`src/rtl/imem_arbiter_if.sv`:
```
// Bus bundle for imem_arbiter: Wishbone slave port, RVmyth fetch port and SRAM port.
// slave = arbiter view, master = environment view.
interface imem_arbiter_if #(
  parameter int ADDR_W = 8
);
  logic              wbs_stb_i;
  logic              wbs_cyc_i;
  logic              wbs_we_i;
  logic [3:0]        wbs_sel_i;
  logic [31:0]       wbs_dat_i;
  logic [31:0]       wbs_adr_i;
  logic              wbs_ack_o;
  logic [31:0]       wbs_dat_o;

  logic              core_req_i;
  logic [ADDR_W-1:0] core_addr_i;
  logic              core_gnt_o;
  logic              core_rvalid_o;
  logic [31:0]       core_rdata_o;
  logic              core_hold_o;

  logic              mem_en_o;
  logic [3:0]        mem_we_o;
  logic [ADDR_W-1:0] mem_addr_o;
  logic [31:0]       mem_wdata_o;
  logic [31:0]       mem_rdata_i;

  modport slave (
    input  wbs_stb_i, wbs_cyc_i, wbs_we_i, wbs_sel_i, wbs_dat_i, wbs_adr_i,
    output wbs_ack_o, wbs_dat_o,
    input  core_req_i, core_addr_i,
    output core_gnt_o, core_rvalid_o, core_rdata_o, core_hold_o,
    output mem_en_o, mem_we_o, mem_addr_o, mem_wdata_o,
    input  mem_rdata_i
  );

  modport master (
    output wbs_stb_i, wbs_cyc_i, wbs_we_i, wbs_sel_i, wbs_dat_i, wbs_adr_i,
    input  wbs_ack_o, wbs_dat_o,
    output core_req_i, core_addr_i,
    input  core_gnt_o, core_rvalid_o, core_rdata_o, core_hold_o,
    input  mem_en_o, mem_we_o, mem_addr_o, mem_wdata_o,
    output mem_rdata_i
  );
endinterface

```
`src/rtl/imem_arbiter.sv`:
```
// Round-robin arbiter sharing one single-port instruction SRAM between Wishbone and the RVmyth fetch port.
// Define IMEM_ARB_STATS_EN to add the 16-bit contention counter behind STATS (0x804).
module imem_arbiter #(
  parameter int          ADDR_W    = 8,
  parameter logic [31:0] BASE_ADDR = 32'h3000_0000
) (
  input  logic          wb_clk_i,
  input  logic          wb_rst_ni,
  imem_arbiter_if.slave bus,
  output logic          dbg_state
);

  // Handshakes: a fetch is accepted in the cycle core_gnt_o=1 and its data is valid
  // (core_rvalid_o) exactly one cycle later; a Wishbone master holds stb&cyc until wbs_ack_o.
  typedef enum logic {IDLE = 1'b0, WB_ACK = 1'b1} state_t;

  state_t      state, state_nxt;
  logic        hold, last_core, rvalid_q, ack_mem_rd;
  logic [31:0] ctrl_rdata_q, ctrl_rdata;
  logic [15:0] stats_rd;
  logic        wb_hit, wb_mem, wb_wr, core_elig, contend, wb_go, core_go;
  logic        ctrl_sel, stats_sel, ctrl_wr;
  logic        unused_adr_bits;

  assign wb_hit    = bus.wbs_stb_i & bus.wbs_cyc_i &
                     (bus.wbs_adr_i[31:12] == BASE_ADDR[31:12]);
  assign wb_mem    = ~bus.wbs_adr_i[11];
  assign wb_wr     = bus.wbs_we_i;
  assign core_elig = bus.core_req_i & ~hold;
  assign contend   = wb_rst_ni & (state == IDLE) & wb_hit & core_elig;
  assign ctrl_sel  = (bus.wbs_adr_i[11:2] == 10'h200);
  assign stats_sel = (bus.wbs_adr_i[11:2] == 10'h201);
  assign ctrl_wr   = wb_go & ~wb_mem & wb_wr & ctrl_sel & bus.wbs_sel_i[0];
  assign unused_adr_bits = ^bus.wbs_adr_i[1:0];

  // On contention the requester that did not win last time gets the SRAM.
  always_comb begin
    wb_go   = 1'b0;
    core_go = 1'b0;
    if (wb_rst_ni && state == IDLE) begin
      if (wb_hit && core_elig) begin
        wb_go   = last_core;
        core_go = ~last_core;
      end else begin
        wb_go   = wb_hit;
        core_go = core_elig;
      end
    end
  end

  always_ff @(posedge wb_clk_i or negedge wb_rst_ni) begin
    if (!wb_rst_ni) state <= IDLE;
    else            state <= state_nxt;
  end

  always_comb begin
    state_nxt = state;
    case (state)
      IDLE:    if (wb_go) state_nxt = WB_ACK;
      WB_ACK:  state_nxt = IDLE;
      default: state_nxt = IDLE;
    endcase
  end

  always_comb begin
    bus.mem_en_o    = 1'b0;
    bus.mem_we_o    = 4'b0;
    bus.mem_addr_o  = '0;
    bus.mem_wdata_o = '0;
    bus.core_gnt_o  = core_go;
    bus.wbs_ack_o   = (state == WB_ACK);
    bus.wbs_dat_o   = '0;
    if (core_go) begin
      bus.mem_en_o   = 1'b1;
      bus.mem_addr_o = bus.core_addr_i;
    end else if (wb_go && wb_mem) begin
      bus.mem_en_o    = 1'b1;
      bus.mem_we_o    = wb_wr ? bus.wbs_sel_i : 4'b0;
      bus.mem_addr_o  = bus.wbs_adr_i[ADDR_W+1:2];
      bus.mem_wdata_o = wb_wr ? bus.wbs_dat_i : 32'h0;
    end
    if (state == WB_ACK) bus.wbs_dat_o = ack_mem_rd ? bus.mem_rdata_i : ctrl_rdata_q;
  end

  always_comb begin
    ctrl_rdata = '0;
    if (ctrl_sel)       ctrl_rdata = {31'b0, hold};
    else if (stats_sel) ctrl_rdata = {16'b0, stats_rd};
  end

  // Register reads are captured on the issue cycle and returned during WB_ACK.
  always_ff @(posedge wb_clk_i or negedge wb_rst_ni) begin
    if (!wb_rst_ni) begin
      hold         <= 1'b1;
      last_core    <= 1'b1;
      rvalid_q     <= 1'b0;
      ack_mem_rd   <= 1'b0;
      ctrl_rdata_q <= '0;
    end else begin
      rvalid_q     <= core_go;
      ack_mem_rd   <= wb_go & wb_mem & ~wb_wr;
      ctrl_rdata_q <= (wb_go & ~wb_mem & ~wb_wr) ? ctrl_rdata : 32'h0;
      if (ctrl_wr) hold <= bus.wbs_dat_i[0];
      if (wb_go)        last_core <= 1'b0;
      else if (core_go) last_core <= 1'b1;
    end
  end

`ifdef IMEM_ARB_STATS_EN
  logic [15:0] stats_q;
  logic        stats_wr;
  assign stats_wr = wb_go & ~wb_mem & wb_wr & stats_sel;

  always_ff @(posedge wb_clk_i or negedge wb_rst_ni) begin
    if (!wb_rst_ni)                        stats_q <= '0;
    else if (stats_wr)                     stats_q <= '0;
    else if (contend && stats_q != 16'hFFFF) stats_q <= stats_q + 16'd1;
  end
  assign stats_rd = stats_q;
`else
  logic unused_contend;
  assign unused_contend = contend;
  assign stats_rd = '0;
`endif

  assign bus.core_rvalid_o = rvalid_q;
  assign bus.core_rdata_o  = rvalid_q ? bus.mem_rdata_i : 32'h0;
  assign bus.core_hold_o   = hold;
  assign dbg_state         = state;

endmodule

```
`src/flat_wrapper.sv`:
```
// flat-port wrapper written by rule: the top's interface ports become plain ports
module imem_arbiter_flat 
#(
  parameter int          ADDR_W    = 8,
  parameter logic [31:0] BASE_ADDR = 32'h3000_0000
)
  (wb_clk_i, wb_rst_ni, dbg_state, bus_wbs_stb_i, bus_wbs_cyc_i, bus_wbs_we_i, bus_wbs_sel_i, bus_wbs_dat_i, bus_wbs_adr_i, bus_wbs_ack_o, bus_wbs_dat_o, bus_core_req_i, bus_core_addr_i, bus_core_gnt_o, bus_core_rvalid_o, bus_core_rdata_o, bus_core_hold_o, bus_mem_en_o, bus_mem_we_o, bus_mem_addr_o, bus_mem_wdata_o, bus_mem_rdata_i);
  imem_arbiter_if #(.ADDR_W(ADDR_W)) bus_i ();
  input  logic wb_clk_i;
  input  logic wb_rst_ni;
  output logic dbg_state;
  input wire logic [$bits(bus_i.wbs_stb_i)-1:0] bus_wbs_stb_i;
  input wire logic [$bits(bus_i.wbs_cyc_i)-1:0] bus_wbs_cyc_i;
  input wire logic [$bits(bus_i.wbs_we_i)-1:0] bus_wbs_we_i;
  input wire logic [$bits(bus_i.wbs_sel_i)-1:0] bus_wbs_sel_i;
  input wire logic [$bits(bus_i.wbs_dat_i)-1:0] bus_wbs_dat_i;
  input wire logic [$bits(bus_i.wbs_adr_i)-1:0] bus_wbs_adr_i;
  output wire logic [$bits(bus_i.wbs_ack_o)-1:0] bus_wbs_ack_o;
  output wire logic [$bits(bus_i.wbs_dat_o)-1:0] bus_wbs_dat_o;
  input wire logic [$bits(bus_i.core_req_i)-1:0] bus_core_req_i;
  input wire logic [$bits(bus_i.core_addr_i)-1:0] bus_core_addr_i;
  output wire logic [$bits(bus_i.core_gnt_o)-1:0] bus_core_gnt_o;
  output wire logic [$bits(bus_i.core_rvalid_o)-1:0] bus_core_rvalid_o;
  output wire logic [$bits(bus_i.core_rdata_o)-1:0] bus_core_rdata_o;
  output wire logic [$bits(bus_i.core_hold_o)-1:0] bus_core_hold_o;
  output wire logic [$bits(bus_i.mem_en_o)-1:0] bus_mem_en_o;
  output wire logic [$bits(bus_i.mem_we_o)-1:0] bus_mem_we_o;
  output wire logic [$bits(bus_i.mem_addr_o)-1:0] bus_mem_addr_o;
  output wire logic [$bits(bus_i.mem_wdata_o)-1:0] bus_mem_wdata_o;
  input wire logic [$bits(bus_i.mem_rdata_i)-1:0] bus_mem_rdata_i;
  assign bus_i.wbs_stb_i = bus_wbs_stb_i;
  assign bus_i.wbs_cyc_i = bus_wbs_cyc_i;
  assign bus_i.wbs_we_i = bus_wbs_we_i;
  assign bus_i.wbs_sel_i = bus_wbs_sel_i;
  assign bus_i.wbs_dat_i = bus_wbs_dat_i;
  assign bus_i.wbs_adr_i = bus_wbs_adr_i;
  assign bus_wbs_ack_o = bus_i.wbs_ack_o;
  assign bus_wbs_dat_o = bus_i.wbs_dat_o;
  assign bus_i.core_req_i = bus_core_req_i;
  assign bus_i.core_addr_i = bus_core_addr_i;
  assign bus_core_gnt_o = bus_i.core_gnt_o;
  assign bus_core_rvalid_o = bus_i.core_rvalid_o;
  assign bus_core_rdata_o = bus_i.core_rdata_o;
  assign bus_core_hold_o = bus_i.core_hold_o;
  assign bus_mem_en_o = bus_i.mem_en_o;
  assign bus_mem_we_o = bus_i.mem_we_o;
  assign bus_mem_addr_o = bus_i.mem_addr_o;
  assign bus_mem_wdata_o = bus_i.mem_wdata_o;
  assign bus_i.mem_rdata_i = bus_mem_rdata_i;
  imem_arbiter #(.ADDR_W(ADDR_W), .BASE_ADDR(BASE_ADDR)) u_core (.wb_clk_i(wb_clk_i), .wb_rst_ni(wb_rst_ni), .bus(bus_i), .dbg_state(dbg_state));
endmodule
```
`config.mk`:
```
export PLATFORM = ihp-sg13g2
export DESIGN_NAME = imem_arbiter_flat
export DESIGN_NICKNAME = d
export VERILOG_FILES = /design/src/rtl/imem_arbiter_if.sv /design/src/rtl/imem_arbiter.sv /design/src/flat_wrapper.sv
export SDC_FILE = /design/constraint.sdc
export NUM_CORES = 1
export LEC_CHECK = 0
export BUFFER_PORTS_ARGS = -buffer_cell sg13g2_buf_2
export CAP_MARGIN = 25
export CORE_MARGIN = 18
export CORE_UTILIZATION = 27
export CTS_BUF_LIST = sg13g2_buf_4 sg13g2_buf_8
export DETAILED_ROUTE_END_ITERATION = 6
export GPL_TIMING_DRIVEN = 0
export PLACE_DENSITY = 0.91
export SLEW_MARGIN = 30
export SYNTH_ARGS = -nofsm -noshare
export SYNTH_HDL_FRONTEND = slang
export SYNTH_SLANG_ARGS = --single-unit
```
`constraint.sdc`:
```
create_clock -name wb_clk_i -period 1.6 [get_ports wb_clk_i]
set_clock_uncertainty 0.2 [all_clocks]
set_input_delay 0.24 -clock wb_clk_i [delete_from_list [all_inputs] [get_ports wb_clk_i]]
set_output_delay 0.24 -clock wb_clk_i [all_outputs]
set_load 0.03 [all_outputs]
```
* Yosys cells after proc, flatten, opt, wreduce, memory -nomap -nowiden *
Cells that the tools add are included.

word-level totals
  input port bits = 114
  logic and storage cells = 50
  register bits after elaboration = 37
  output and inout bits = 114

operators by class
  eq/ne operators = 2
  muxes and demuxes = 23
  reductions and logical operators = 4
  bitwise logic cells = 15

operators by type and width
  cell                                                   number
  two-way mux 32 bit                                     6
  equality test 20 x 18 -> 1 bit, second input constant  1
  two-way mux 8 bit                                      2
  two-way mux 4 bit                                      3
  two-way mux 1 bit                                      11
  bitwise AND 1 bit                                      10
  equality test 10 bit, second input constant            1
  inverter 1 bit                                         5
  logical AND 1 bit                                      3
  one-hot mux 1 bit (2 select lines)                     1
  nonzero test 2 bit                                     1

* Depth between registers and ports, before layout *
Gate-level depths: netlist (run 1).

  depth in word-level cells = 9
  gate-level depth with buffers = 7
  gate-level depth less buffers = 5

* Worst setup path before layout (run 1) *
OpenSTA, ideal clock, no wires.

  kind = input to output
  from = input port bus_wbs_adr_i[14]
  to = output port bus_mem_wdata_o[0]
  data required time = 1160 ps
  setup slack = -217 ps
  data arrival time = 1377 ps
  cell stages on the path = 6
  path buffers = 2
  cell sequence = nor4_2 nand4_1 or4_1 buf_4 buf_1 nor4_1

between the ends
  word-level cells in the longest chain between the ends = 8
  elaborated cells on any way between the ends = 10
  classes of those cells = 1 x eq/ne; 6 x mux; 1 x bitwise; 2 x reduce/logical

RTL lines
  what                              line                RTL
  from (decl)                       flat_wrapper.sv:17  input wire logic [$bits(bus_i.wbs_adr_i)-1:0] bus_wbs_adr_i;
  equality test 20 x 18 -> 1 bit *  imem_arbiter.sv:26  (bus.wbs_adr_i[31:12] == BASE_ADDR[31:12]);
  bitwise AND 1 bit *               imem_arbiter.sv:25  assign wb_hit = bus.wbs_stb_i & bus.wbs_cyc_i &
  logical AND 1 bit                 imem_arbiter.sv:41  if (wb_hit && core_elig) begin
  two-way mux 1 bit                 imem_arbiter.sv:41
  two-way mux 1 bit                 imem_arbiter.sv:40  if (wb_rst_ni && state == IDLE) begin
  logical AND 1 bit                 imem_arbiter.sv:76  end else if (wb_go && wb_mem) begin
  two-way mux 32 bit                imem_arbiter.sv:76
  two-way mux 32 bit *              imem_arbiter.sv:73  if (core_go) begin
  to (decl)                         flat_wrapper.sv:29  output wire logic [$bits(bus_i.mem_wdata_o)-1:0] bus_mem_wdata_o;

Mark *: on every way between the ends. The rest lies on a longest branch, timed or not.

* Worst setup path in the final report (run 1) *
  from = input port bus_wbs_adr_i[15]
  to = output port bus_mem_wdata_o[14]

The elaborated chain is that of the path after synthesis.

==> metrics.txt, run 1 <==
Combinational Power Share 28.8%; Crit path required time 1.16 ns; share of cells above drive strength 1 66.9%; CTS Root Cell buf_4; min Tclk post-route 1.90 ns; simple-gate share of the synthesized area 64.0%; Final GP Congestion 0.592; Leak 191 nW; CTS H-tree depth 1; PwrDens 84.0 nW/um2; Worst Setup Start Kind primary input; Avg WL per Cell 28.6 um; GR peak layer Metal2; total gr overflow 0; Final #Nets 548; core area 7070 um2; worst-margin pin slew 0.163 ns; Metal4 Track Usage GR 0.195%; largest net degree at the start of global routing 9; Area Growth Syn to Fin 157%; tap cells 0; worst vdd ir 0.000673 V; Final Non-Filler Cells 432; HP Class in2reg; Crit Path Max Fanout 8; Slew HR 93.5%; fin crit share 119%; Post-Place Worst Slack -0.564 ns; switching share of power 18.0%; FF-to-FF setup slack 0.25 ns; Reg2Reg Depth 7; max-fanout violation count 0; launching point of the worst reg2reg path u_core.bus.wbs_ack_o; port bufs 225; Max-Cap Viols 0; drt drc 0; switching component of the power 76.1 uW; largest family of logic cells by synthesized area simple AND/OR/NAND/NOR gates; critical path class in2out; mux contribution to synthesized area 1.85%; Metal2 Use GR 27.9%; post-synth cell types 20; WHS Endpoint u_core.ack_mem_rd; global-route wire length before repair 16,300 um; xor/xnor cell area share of the yosys netlist 0%; Cells after DPL 422; Seq/Total Area, Yosys 15.0%; RSZ-0062 raised after global routing yes; vias in the first global route 2,080; final core occ 71.4%; DIE HEIGHT 121 um; Total Wirelength 12,300 um; WHS Path Cells 2; DPL Wire Length 10,200 um; clk sink count 6; Vias 2,097; Synth Cell Area 1960 um2; Final Max Slew Viols 0; top_reg_cell synth dfrbpq_1; Die ar. 14,700 um2; Num CTS Buffers 3; Cell Rows 22; Worst Setup End Kind output port; final setup vio count 45; initial antenna violation count 0; CTS tree done; register share of total power 47.1%; wire length on Metal2 6700 um; Clock power frac 24.1%; I/O pins 228; Fmax 526 MHz; worst hold slack 0.0314 ns; CP Data Arrival Time 1.46 ns; routed wl Metal3 5250 um; failing checks negative setup slack; #FFs+latches synth 6; Fin. Hold Viols 0; syn_nets 298; Metal4 wire len 389 um; Avg Cell Area, Syn 10.7 um2; Final Power 424 uW; Cells after Synth 184; drt initial violations 157; status complete, but fails checks; Reg-to-Reg End u_core.ctrl_rdata_q[0]; Pint 347 uW; hold_sp bus_wbs_we_i; n_diodes 0; First-pass DRT Iterations 4; Tot GR Track Use 10.4%; Initial Util 27.8%; Yosys warnings 1; slack of the critical path -0.301 ns; worst-skew pair later-pin latency 0.16 ns; Metal3 Use GR 14.9%; filler cell count 360; die width 121 um; Worst-path clk slew 0.03 ns; Antenna Violating Nets Remaining 0; post-synthesis compound-gate area fraction 6.28%; Clock Tree Buf Depth 2; number of vias per cell 4.85
worst max path at each step:
stage          cells after the start  slack, ns         startpoint                   to
5_1_grt                           11      -0.39  bus_wbs_adr_i[15]  bus_mem_wdata_o[14]
6_report                          11      -0.30  bus_wbs_adr_i[15]  bus_mem_wdata_o[14]
2_1_floorplan                      7      -0.11  bus_wbs_adr_i[14]  bus_mem_wdata_o[10]
3_5_place_dp                      10      -0.56  bus_wbs_adr_i[14]  bus_mem_wdata_o[16]
4_1_cts                           11      -0.26  bus_wbs_adr_i[14]  bus_mem_wdata_o[14]
3_3_place_gp                       9      -0.39          wb_rst_ni  bus_mem_wdata_o[20]
timing repair:
item | CTS | global route
setup buffers | 7 | 3
gates resized for setup | 89 | 20
gates cloned | 0 | 0
hold buffers | 0 | 0
pin swaps | 2 | 5
setup endpoints to repair | 46 | 64
layout by cell type (no fill, tap or decap), drive strengths merged:
| cell | Yosys | routed |
|---|---|---|
| buf | 16 | 264 |
| dfrbpq | 6 | 6 |
| nor2b | 3 | 3 |
| nor3 | 11 | 11 |
| inv | 15 | 15 |
| nand2 | 3 | 3 |
| o21ai | 1 | 1 |
| and2 | 101 | 101 |
| nand3 | 1 | 1 |
| a21o | 9 | 9 |
| mux2 | 2 | 2 |
| and3 | 1 | 1 |
| or4 | 1 | 1 |
| nor4 | 7 | 7 |
| nand4 | 3 | 3 |
| nor2 | 4 | 4 |
stage by stage:
step,cell area [um2],TNS [ns]
after floorplan,2050,-3.62
after global placement,4090,-14.29
after detailed placement,4190,-18.96
after CTS,4880,-9.23
after global routing,5040,-15.08
final,5040,-11.12
power by group through the flow:
stage | Combinational, mW | Clock (mW) | Sequential (mW)
detailed placement | 0.111 | 0 | 0.201
global route | 0.131 | 0.112 | 0.199
finish | 0.122 | 0.102 | 0.199
global placement | 0.105 | 0 | 0.201
floorplan | 0.0108 | 0 | 0.201
CTS | 0.113 | 0.104 | 0.199
area by class of cell:
| cell class | instances | area, um2 | area share [%] |
|---|---|---|---|
| Timing Repair Buffer | 246 | 2920 | 58.0 |
| Multi-Input combinational cell | 147 | 1530 | 30.4 |
| Sequential cell | 6 | 294 | 5.83 |
| Buffer | 15 | 165 | 3.27 |
| Inverter | 15 | 81.6 | 1.62 |
| Clock buffer | 3 | 43.5 | 0.864 |
metal layers:
| layer | vias to the layer above | part of all wire [%] |
|---|---|---|
| Metal4 | 0 | 3.2 |
| Metal3 | 66 | 43 |
| Metal2 | 958 | 54 |
| Metal1 | 1073 | - |
| Metal5 | - | 0 |
flip-flops by register name, summed over array words and instances (netlist names):
signal and cells:
u_core.bus.core_hold_o 1, u_core.ack_mem_rd 1, u_core.bus.wbs_ack_o 1, u_core.ctrl_rdata_q 1, u_core.bus.core_rvalid_o 1, u_core.last_core 1
cells by family after synthesis:
logic type	Yosys count
mux	2
flops	6
buf+inv	31
compound gates	10
simple gates	135
synthesized netlist by cell type (2+ instances only):
library cell	count	area, um2
nor2b_1	3	27.2
buf_8	3	70.8
a21o_1	9	114
inv_1	15	81.6
buf_1	12	87.1
mux2_1	2	36.3
dfrbpq_1	6	294
nand4_1	3	32.7
nor3_1	10	90.7
and2_1	101	916
nand2_1	3	21.8
nor2_1	4	29.0
nor4_1	6	65.3
worst max-delay path, stage by stage:
cell and delay [ns]:
buf_8 0.06, nor4_2 0.13, nand4_1 0.16, or4_1 0.21
buf_4 0.10, nor3_2 0.10, buf_8 0.11, buf_8 0.07
buf_4 0.10, and2_2 0.12, buf_8 0.08
Note: power is estimated with default switching activity, not from simulation.
==> inputs of run 2 (changes only) <==
--- a/config.mk
+++ b/config.mk
@@ -13,7 +13,7 @@
 export DETAILED_ROUTE_END_ITERATION = 6
 export GPL_TIMING_DRIVEN = 0
 export PLACE_DENSITY = 0.91
-export SLEW_MARGIN = 30
+export SETUP_SLACK_MARGIN = 0.4
 export SYNTH_ARGS = -nofsm -noshare
 export SYNTH_HDL_FRONTEND = slang
 export SYNTH_SLANG_ARGS = --single-unit
==> run 2 against run 1 <==
  * Die area is the same
  * Total power grew 7.5%
  * Sequential share of layout area shrank 1.5 points
  * The run still ends with negative setup slack unresolved
==> metrics.txt, run 2 (synthesized netlist as in run 1, its figures left out) <==
worst-margin pin slew 0.257 ns (+0.0939 ns); CTS Root Cell buf_4; drt initial violations 329 (+110%); Cell Rows 22 (unchanged); DPL Wire Length 9840 um (-3.8%); Antenna Violating Nets Remaining 0 (unchanged); largest net degree at the start of global routing 9 (unchanged); I/O pins 228 (unchanged); Crit Path Max Fanout 8 (unchanged); Fmax 479 MHz (-8.9%); Combinational Power Share 31.9% (+3.1 points); Fin. Hold Viols 0 (unchanged); Area Growth Syn to Fin 252%; Num CTS Buffers 3 (unchanged); Final Max Slew Viols 0 (unchanged); Slew HR 89.8% (-3.7 points); Worst-path clk slew 0.03 ns (about the same); Tot GR Track Use 13.9% (+3.5 points); worst-skew pair later-pin latency 0.16 ns (about the same); global-route wire length before repair 21,400 um (+31%); switching share of power 23.2% (+5.3 points); First-pass DRT Iterations 5 (+1); HP Class in2reg; Initial Util 27.8% (unchanged); Max-Cap Viols 0 (unchanged); total gr overflow 0 (unchanged); failing checks negative setup slack; status complete, but fails checks; Pint 349 uW (+0.64%); number of vias per cell 6.11 (+26%); min Tclk post-route 2.09 ns (+0.185 ns); most common cell after layout, fill and taps aside buf_2; Leak 176 nW (-7.6%); Clock power frac 24.3% (+0.2 points); CTS tree done; switching component of the power 106 uW (+39%); drt drc 0 (unchanged); final core occ 98.0% (+27 points); share of cells above drive strength 1 78.7% (+12 points); Final #Nets 556 (+1.5%); RSZ-0062 raised after global routing yes; Final Power 455 uW (+7.5%); Total Wirelength 19,200 um (+55%); vias in the first global route 2,351 (+13%); critical path class in2out; WHS Path Cells 2 (unchanged); port bufs 225 (unchanged); Clock Tree Buf Depth 2 (unchanged); Worst Setup Start Kind primary input; Reg2Reg Depth 9 (+2); CTS H-tree depth 1 (unchanged); Metal4 wire len 2310 um (+490%); final setup vio count 49 (+8.9%); wire length on Metal2 9600 um (+43%); Crit path required time 1.16 ns (about the same); Worst Setup End Kind output port; initial antenna violation count 0 (unchanged); die width 121 um (unchanged); register share of total power 43.8% (-3.3 points); slack of the critical path -0.486 ns (-0.185 ns); DR top layer Metal5; Final GP Congestion 0.621 (+4.9%); n_diodes 0 (unchanged); quantity of hold-fixing buffers added after cts 0 (unchanged); Avg WL per Cell 43.5 um (+52%); clk sink count 6 (unchanged); PwrDens 65.8 nW/um2 (-22%); CP Data Arrival Time 1.65 ns (+0.19 ns); worst vdd ir 0.00113 V (+68%); Vias 2,693 (+28%); most frequent cells in the layout buf_2, buf_8, and2_2, and2_1, buf_16; filler cell count 54 (-85%); fin crit share 130% (+12 points); Die ar. 14,700 um2 (unchanged); DIE HEIGHT 121 um (unchanged); tap cells 0 (unchanged); core area 7070 um2 (unchanged); routed wl Metal3 7220 um (+38%); max-fanout violation count 0 (unchanged)
-- run 2: final timing paths --
path	startpoint	end	slack [ns]
hold reg to reg	u_core.bus.core_hold_o	u_core.ctrl_rdata_q[0]	0.16
max in group asynchronous	wb_rst_ni	u_core.bus.wbs_ack_o	1.06
min in group asynchronous	wb_rst_ni	u_core.bus.core_rvalid_o	0.12
setup reg to reg	u_core.bus.core_hold_o	u_core.ack_mem_rd	0.03
hold / removal	bus_wbs_we_i	u_core.ack_mem_rd	0.05
setup / recovery	bus_wbs_adr_i[18]	bus_mem_wdata_o[22]	-0.49
-- run 2: layout make-up --
type                       count  area, um2  area share [%]
multi-input combinational    147       1650            23.8
clock buffer                   3       43.5           0.629
clock inverter                 1       5.44          0.0786
sequential                     6        298            4.30
inverter                      15       83.5            1.21
buffer                        16        519            7.50
timing repair buffer         253       4330            62.5
-- run 2: power groups by stage --
stage | Combinational [mW] | Sequential [mW] | Clock, mW
2_1_floorplan | 0.0108 | 0.201 | 0
3_3_place_gp | 0.105 | 0.201 | 0
3_5_place_dp | 0.110 | 0.201 | 0
4_1_cts | 0.114 | 0.199 | 0.108
5_1_grt | 0.151 | 0.199 | 0.118
6_report | 0.145 | 0.199 | 0.111
-- run 2: worst max-delay path, stage by stage --
cell and delay [ns]:
buf_2 0.07, nor2_1 0.13, nand4_1 0.24, or4_1 0.29, buf_8 0.11, nor3_2 0.10
buf_8 0.12, buf_16 0.07, buf_16 0.07, and2_2 0.11, buf_8 0.09
-- run 2: repair_timing --
action / in CTS / in global routing
setup endpoints to repair: 111 / 108
setup buffers: 12 / 3
resized for setup: 269 / 52
pin swaps: 55 / 7
-- run 2: layer usage --
layer,GRT usage [%],vias up
Metal5,0,-
Metal4,1.56,6
Metal3,18.6,253
Metal2,37.9,1339
Metal1,-,1095
-- run 2: metrics by stage --
stage | hold slack (ns) | setup TNS [ns] | instances | setup slack [ns] | area (um2)
2_1_floorplan | 0.0769 | -3.51 | 184 | -0.110 | 2090
3_5_place_dp | 0.118 | -19.25 | 422 | -0.558 | 4220
4_1_cts | 0.0270 | -9.59 | 438 | -0.239 | 6440
5_1_grt | 0.0481 | -22.58 | 441 | -0.534 | 6920
6_report | 0.0491 | -20.31 | 441 | -0.486 | 6920
3_3_place_gp | 0.104 | -13.26 | 409 | -0.361 | 4130
==> inputs of run 3 (changes only) <==
==> constraint.sdc (replaced) <==
create_clock -name wb_clk_i -period 1.6 [get_ports wb_clk_i]
set_clock_uncertainty 0.2 [all_clocks]
set_input_delay 0.24 -clock wb_clk_i [delete_from_list [all_inputs] [get_ports wb_clk_i]]
set_output_delay 0.24 -clock wb_clk_i [all_outputs]
set_load 0.05 [all_outputs]
==> run 3 against run 2 <==
  * The run now fails in 5_1_grt
  * Synthesized cell count did not move
  * Synthesized area unchanged
==> metrics.txt, run 3 <==
most area-hungry cell type in the Yosys netlist and2_1; Yosys warnings 1 (unchanged); top post-synthesis cells by count and2_1, inv_1, buf_1; #FFs+latches synth 6 (unchanged); Cells after Synth 184 (unchanged); Synth top area share 46.6% (unchanged); top_reg_cell synth dfrbpq_1; largest net degree at the start of global routing 9; DPL Wire Length 10,200 um (+3.4%); Initial Util 27.8% (unchanged); quantity of hold-fixing buffers added after cts 0 (unchanged); Final GP Congestion 0.592 (-4.7%); Num CTS Buffers 3 (unchanged); syn_nets 298 (unchanged); clk sink count 6 (unchanged); CTS H-tree depth 1 (unchanged); Avg Cell Area, Syn 10.7 um2 (unchanged); tool error [ERROR DPL-0033] detailed placement checks failed during check placement.; Clock Tree Buf Depth 2 (unchanged); port bufs 225 (unchanged); CTS Root Cell buf_4; most frequent cell after synthesis and2_1; I/O pins 228 (unchanged); initial antenna violation count 0; Synth Cell Area 1960 um2 (unchanged); Area contributors post-synth and2_1, dfrbpq_1, a21o_1, nor3_1, buf_1; Seq/Total Area, Yosys 15.0% (unchanged); post-synth cell types 20 (unchanged); die width 121 um (unchanged); status did not finish; Stop stage 5_1_grt; Cell Rows 22 (unchanged); Post-Place Worst Slack -0.602 ns (-0.0439 ns); worst endpoint after global-route timing repair bus_mem_wdata_o[10]; WEP type primary output; DIE HEIGHT 121 um (unchanged)
[run 3: cell counts after synthesis]
Identical to the previous run, type by type.
[run 3: what timing repair did]
item	CTS
setup buffers	8
setup endpoints to repair	111
resized for setup	267
pin swaps	34
[run 3: cells by family after synthesis]
kind of cell / after synthesis / synth area share, %
compound gates: 10 / 6.28
simple gates: 135 / 64.0
mux: 2 / 1.85
buf+inv: 31 / 12.9
flops: 6 / 15.0
[run 3: stage by stage]
stage | setup TNS (ns) | hold slack, ns | instance area, um2 | std cells
detailed placement | -20.95 | 0.109 | 4280 | 422
global placement | -15.43 | 0.103 | 4190 | 409
floorplan | -4.77 | 0.0769 | 2150 | 184
CTS | -10.77 | 0.0306 | 6490 | 433
==> inputs of run 4 (changes only) <==
--- a/config.mk
+++ b/config.mk
@@ -7,13 +7,11 @@
 export LEC_CHECK = 0
 export BUFFER_PORTS_ARGS = -buffer_cell sg13g2_buf_2
 export CAP_MARGIN = 25
-export CORE_MARGIN = 18
-export CORE_UTILIZATION = 27
-export CTS_BUF_LIST = sg13g2_buf_4 sg13g2_buf_8
+export CORE_AREA = 18 18 109 112
 export DETAILED_ROUTE_END_ITERATION = 6
+export DIE_AREA = 0 0 127 130
 export GPL_TIMING_DRIVEN = 0
-export PLACE_DENSITY = 0.91
-export SETUP_SLACK_MARGIN = 0.4
+export PLACE_DENSITY_LB_ADDON = 0.15
 export SYNTH_ARGS = -nofsm -noshare
 export SYNTH_HDL_FRONTEND = slang
 export SYNTH_SLANG_ARGS = --single-unit
==> constraint.sdc (replaced) <==
create_clock -name wb_clk_i -period 2.08 [get_ports wb_clk_i]
set_clock_uncertainty 0.2 [all_clocks]
set_input_delay 0.312 -clock wb_clk_i [delete_from_list [all_inputs] [get_ports wb_clk_i]]
set_output_delay 0.312 -clock wb_clk_i [all_outputs]
set_load 0.05 [all_outputs]
==> run 4 against run 3 <==
  * The flow now finishes without violations
==> metrics.txt, run 4 (synthesized netlist as in run 1, its figures left out) <==
worst vdd ir 0.00120 V; Metal4 wire len 281 um; initial antenna violation count 0; Avg WL per Cell 26.2 um; Crit path required time 1.57 ns; critical path class in2out; total gr overflow 0; Cells after DPL 421 (-0.24%); final core occ 61.2%; Final GP Congestion 0.607 (+2.6%); CP Data Arrival Time 1.57 ns; DPL Wire Length 9510 um (-6.6%); CTS tree done; worst-margin pin slew 0.168 ns; worst-skew pair later-pin latency 0.16 ns; fin crit share 99.9%; largest net degree at the start of global routing 9; wire length on Metal2 6010 um; Worst Setup Start Kind primary input; most frequent cells in the layout buf_2, and2_1, buf_8, buf_1, buf_4; min Tclk post-route 2.08 ns; Area Growth Syn to Fin 156%; CTS Root Cell buf_4; Fin. Hold Viols 0; Combinational Power Share 28.0%; RSZ-0062 raised after global routing yes; worst hold slack 0.110 ns; drt initial violations 106; Slowest-stage cell, CP or4_1; PwrDens 64.5 nW/um2; Cell Rows 24 (+9.1%); quantity of hold-fixing buffers added after cts 0 (unchanged); hold_sp bus_wbs_we_i; First-pass DRT Iterations 4; slack of the critical path 0.00131 ns; Total Wirelength 11,400 um; final setup vio count 0; global-route wire length before repair 15,000 um; Crit Path Max Fanout 8; Final #Nets 551; vias in the first global route 2,033; Pint 266 uW; Worst-path clk slew 0.03 ns; port bufs 225 (unchanged); DIE HEIGHT 130 um (+7.2%); FF-to-FF setup slack 0.77 ns; Num CTS Buffers 3 (unchanged); Clock Tree Buf Depth 2 (unchanged); Fmax 481 MHz; Final Max Slew Viols 0; switching component of the power 58.3 uW; Worst Setup End Kind output port; core area 8230 um2; Clock power frac 24.8%; register share of total power 47.2%; Setup TNS 0 ns; n_diodes 0; launching point of the worst reg2reg path u_core.bus.wbs_ack_o; most common cell after layout, fill and taps aside buf_2; CTS H-tree depth 1 (unchanged); Die ar. 16,500 um2; Antenna Violating Nets Remaining 0; status complete, no violations; routed wl Metal3 5090 um; I/O pins 228 (unchanged); share of cells above drive strength 1 57.2%; tap cells 0; Post-Place Worst Slack -0.270 ns (+0.332 ns); number of vias per cell 4.59; Tot GR Track Use 8.37%; WHS Endpoint u_core.ack_mem_rd; WHS Path Cells 2; CP max stage delay 0.25 ns; switching share of power 17.9%; HP Class in2reg; Buf/Inv on CP 6; max-fanout violation count 0; die width 127 um (+4.7%); Leak 260 nW; Max-Cap Viols 0; Final Non-Filler Cells 435; worst-path cell chain buf_16, nor4_2, nand4_1, or4_1, buf_8, nor3_2, buf_8, buf_16, buf_16, and2_1, buf_8; Slew HR 93.3%; clk sink count 6 (unchanged); Vias 1,998; Initial Util 23.9% (-3.9 points); critical path's top delay family simple AND/OR/NAND/NOR gates; Reg2Reg Depth 7; Reg-to-Reg End u_core.bus.core_hold_o; drt drc 0
-- run 4: final cells by class --
type | instances | area, um2
inverter | 15 | 81.6
timing repair buffer | 249 | 2910
buffer | 15 | 240
fill | 457 | 3200
sequential | 6 | 294
multi-input combinational | 147 | 1460
clock buffer | 3 | 43.5
-- run 4: power by group through the flow --
stage               Combinational (mW)  Sequential, mW  Clock (mW)
floorplan                      0.00820           0.155           0
global placement                0.0800           0.155           0
detailed placement              0.0829           0.155           0
CTS                             0.0832           0.153      0.0814
global route                    0.0990           0.153      0.0891
finish                          0.0909           0.153      0.0806
-- run 4: worst register-to-register path: cells and delay by family (launching register included) --
family / cells / stage delay [ns]
buf+inv: 2 / 0.16
flops: 1 / 0.20
mux: 1 / 0.18
simple gates: 4 / 0.45
-- run 4: worst max path at each step --
| stage | startpoint | end | cells after the start |
|---|---|---|---|
| final | bus_wbs_adr_i[13] | bus_mem_wdata_o[8] | 11 |
| after global routing | bus_wbs_adr_i[13] | bus_mem_wdata_o[25] | 11 |
| after CTS | bus_wbs_adr_i[14] | bus_mem_addr_o[5] | 12 |
| after detailed placement | bus_wbs_adr_i[14] | bus_mem_wdata_o[17] | 10 |
| after global placement | bus_wbs_adr_i[14] | bus_mem_wdata_o[15] | 9 |
| after floorplan | bus_wbs_adr_i[14] | bus_mem_wdata_o[10] | 7 |
-- run 4: per-stage QoR --
| stage | area [um2] | total power [mW] |
|---|---|---|
| 4_1_cts | 4440 | 0.318 |
| 6_report | 5030 | 0.325 |
| 3_5_place_dp | 4100 | 0.238 |
| 5_1_grt | 5030 | 0.341 |
| 2_1_floorplan | 1980 | 0.163 |
| 3_3_place_gp | 4020 | 0.235 |
-- run 4: layer usage --
| layer | GRT usage [%] | up-vias | part of all wire (%) |
|---|---|---|---|
| Metal1 | - | 1082 | - |
| Metal2 | 20.5 | 879 | 53 |
| Metal3 | 13.5 | 37 | 45 |
| Metal4 | 0.111 | 0 | 2.5 |
| Metal5 | 0 | - | 0 |
-- run 4: what timing repair did --
item	in CTS	in global routing
pin swaps	4	26
resized for setup	39	64
endpoints found under the setup margin	41	42
setup buffers	5	7
hold endpoints to repair	0	0
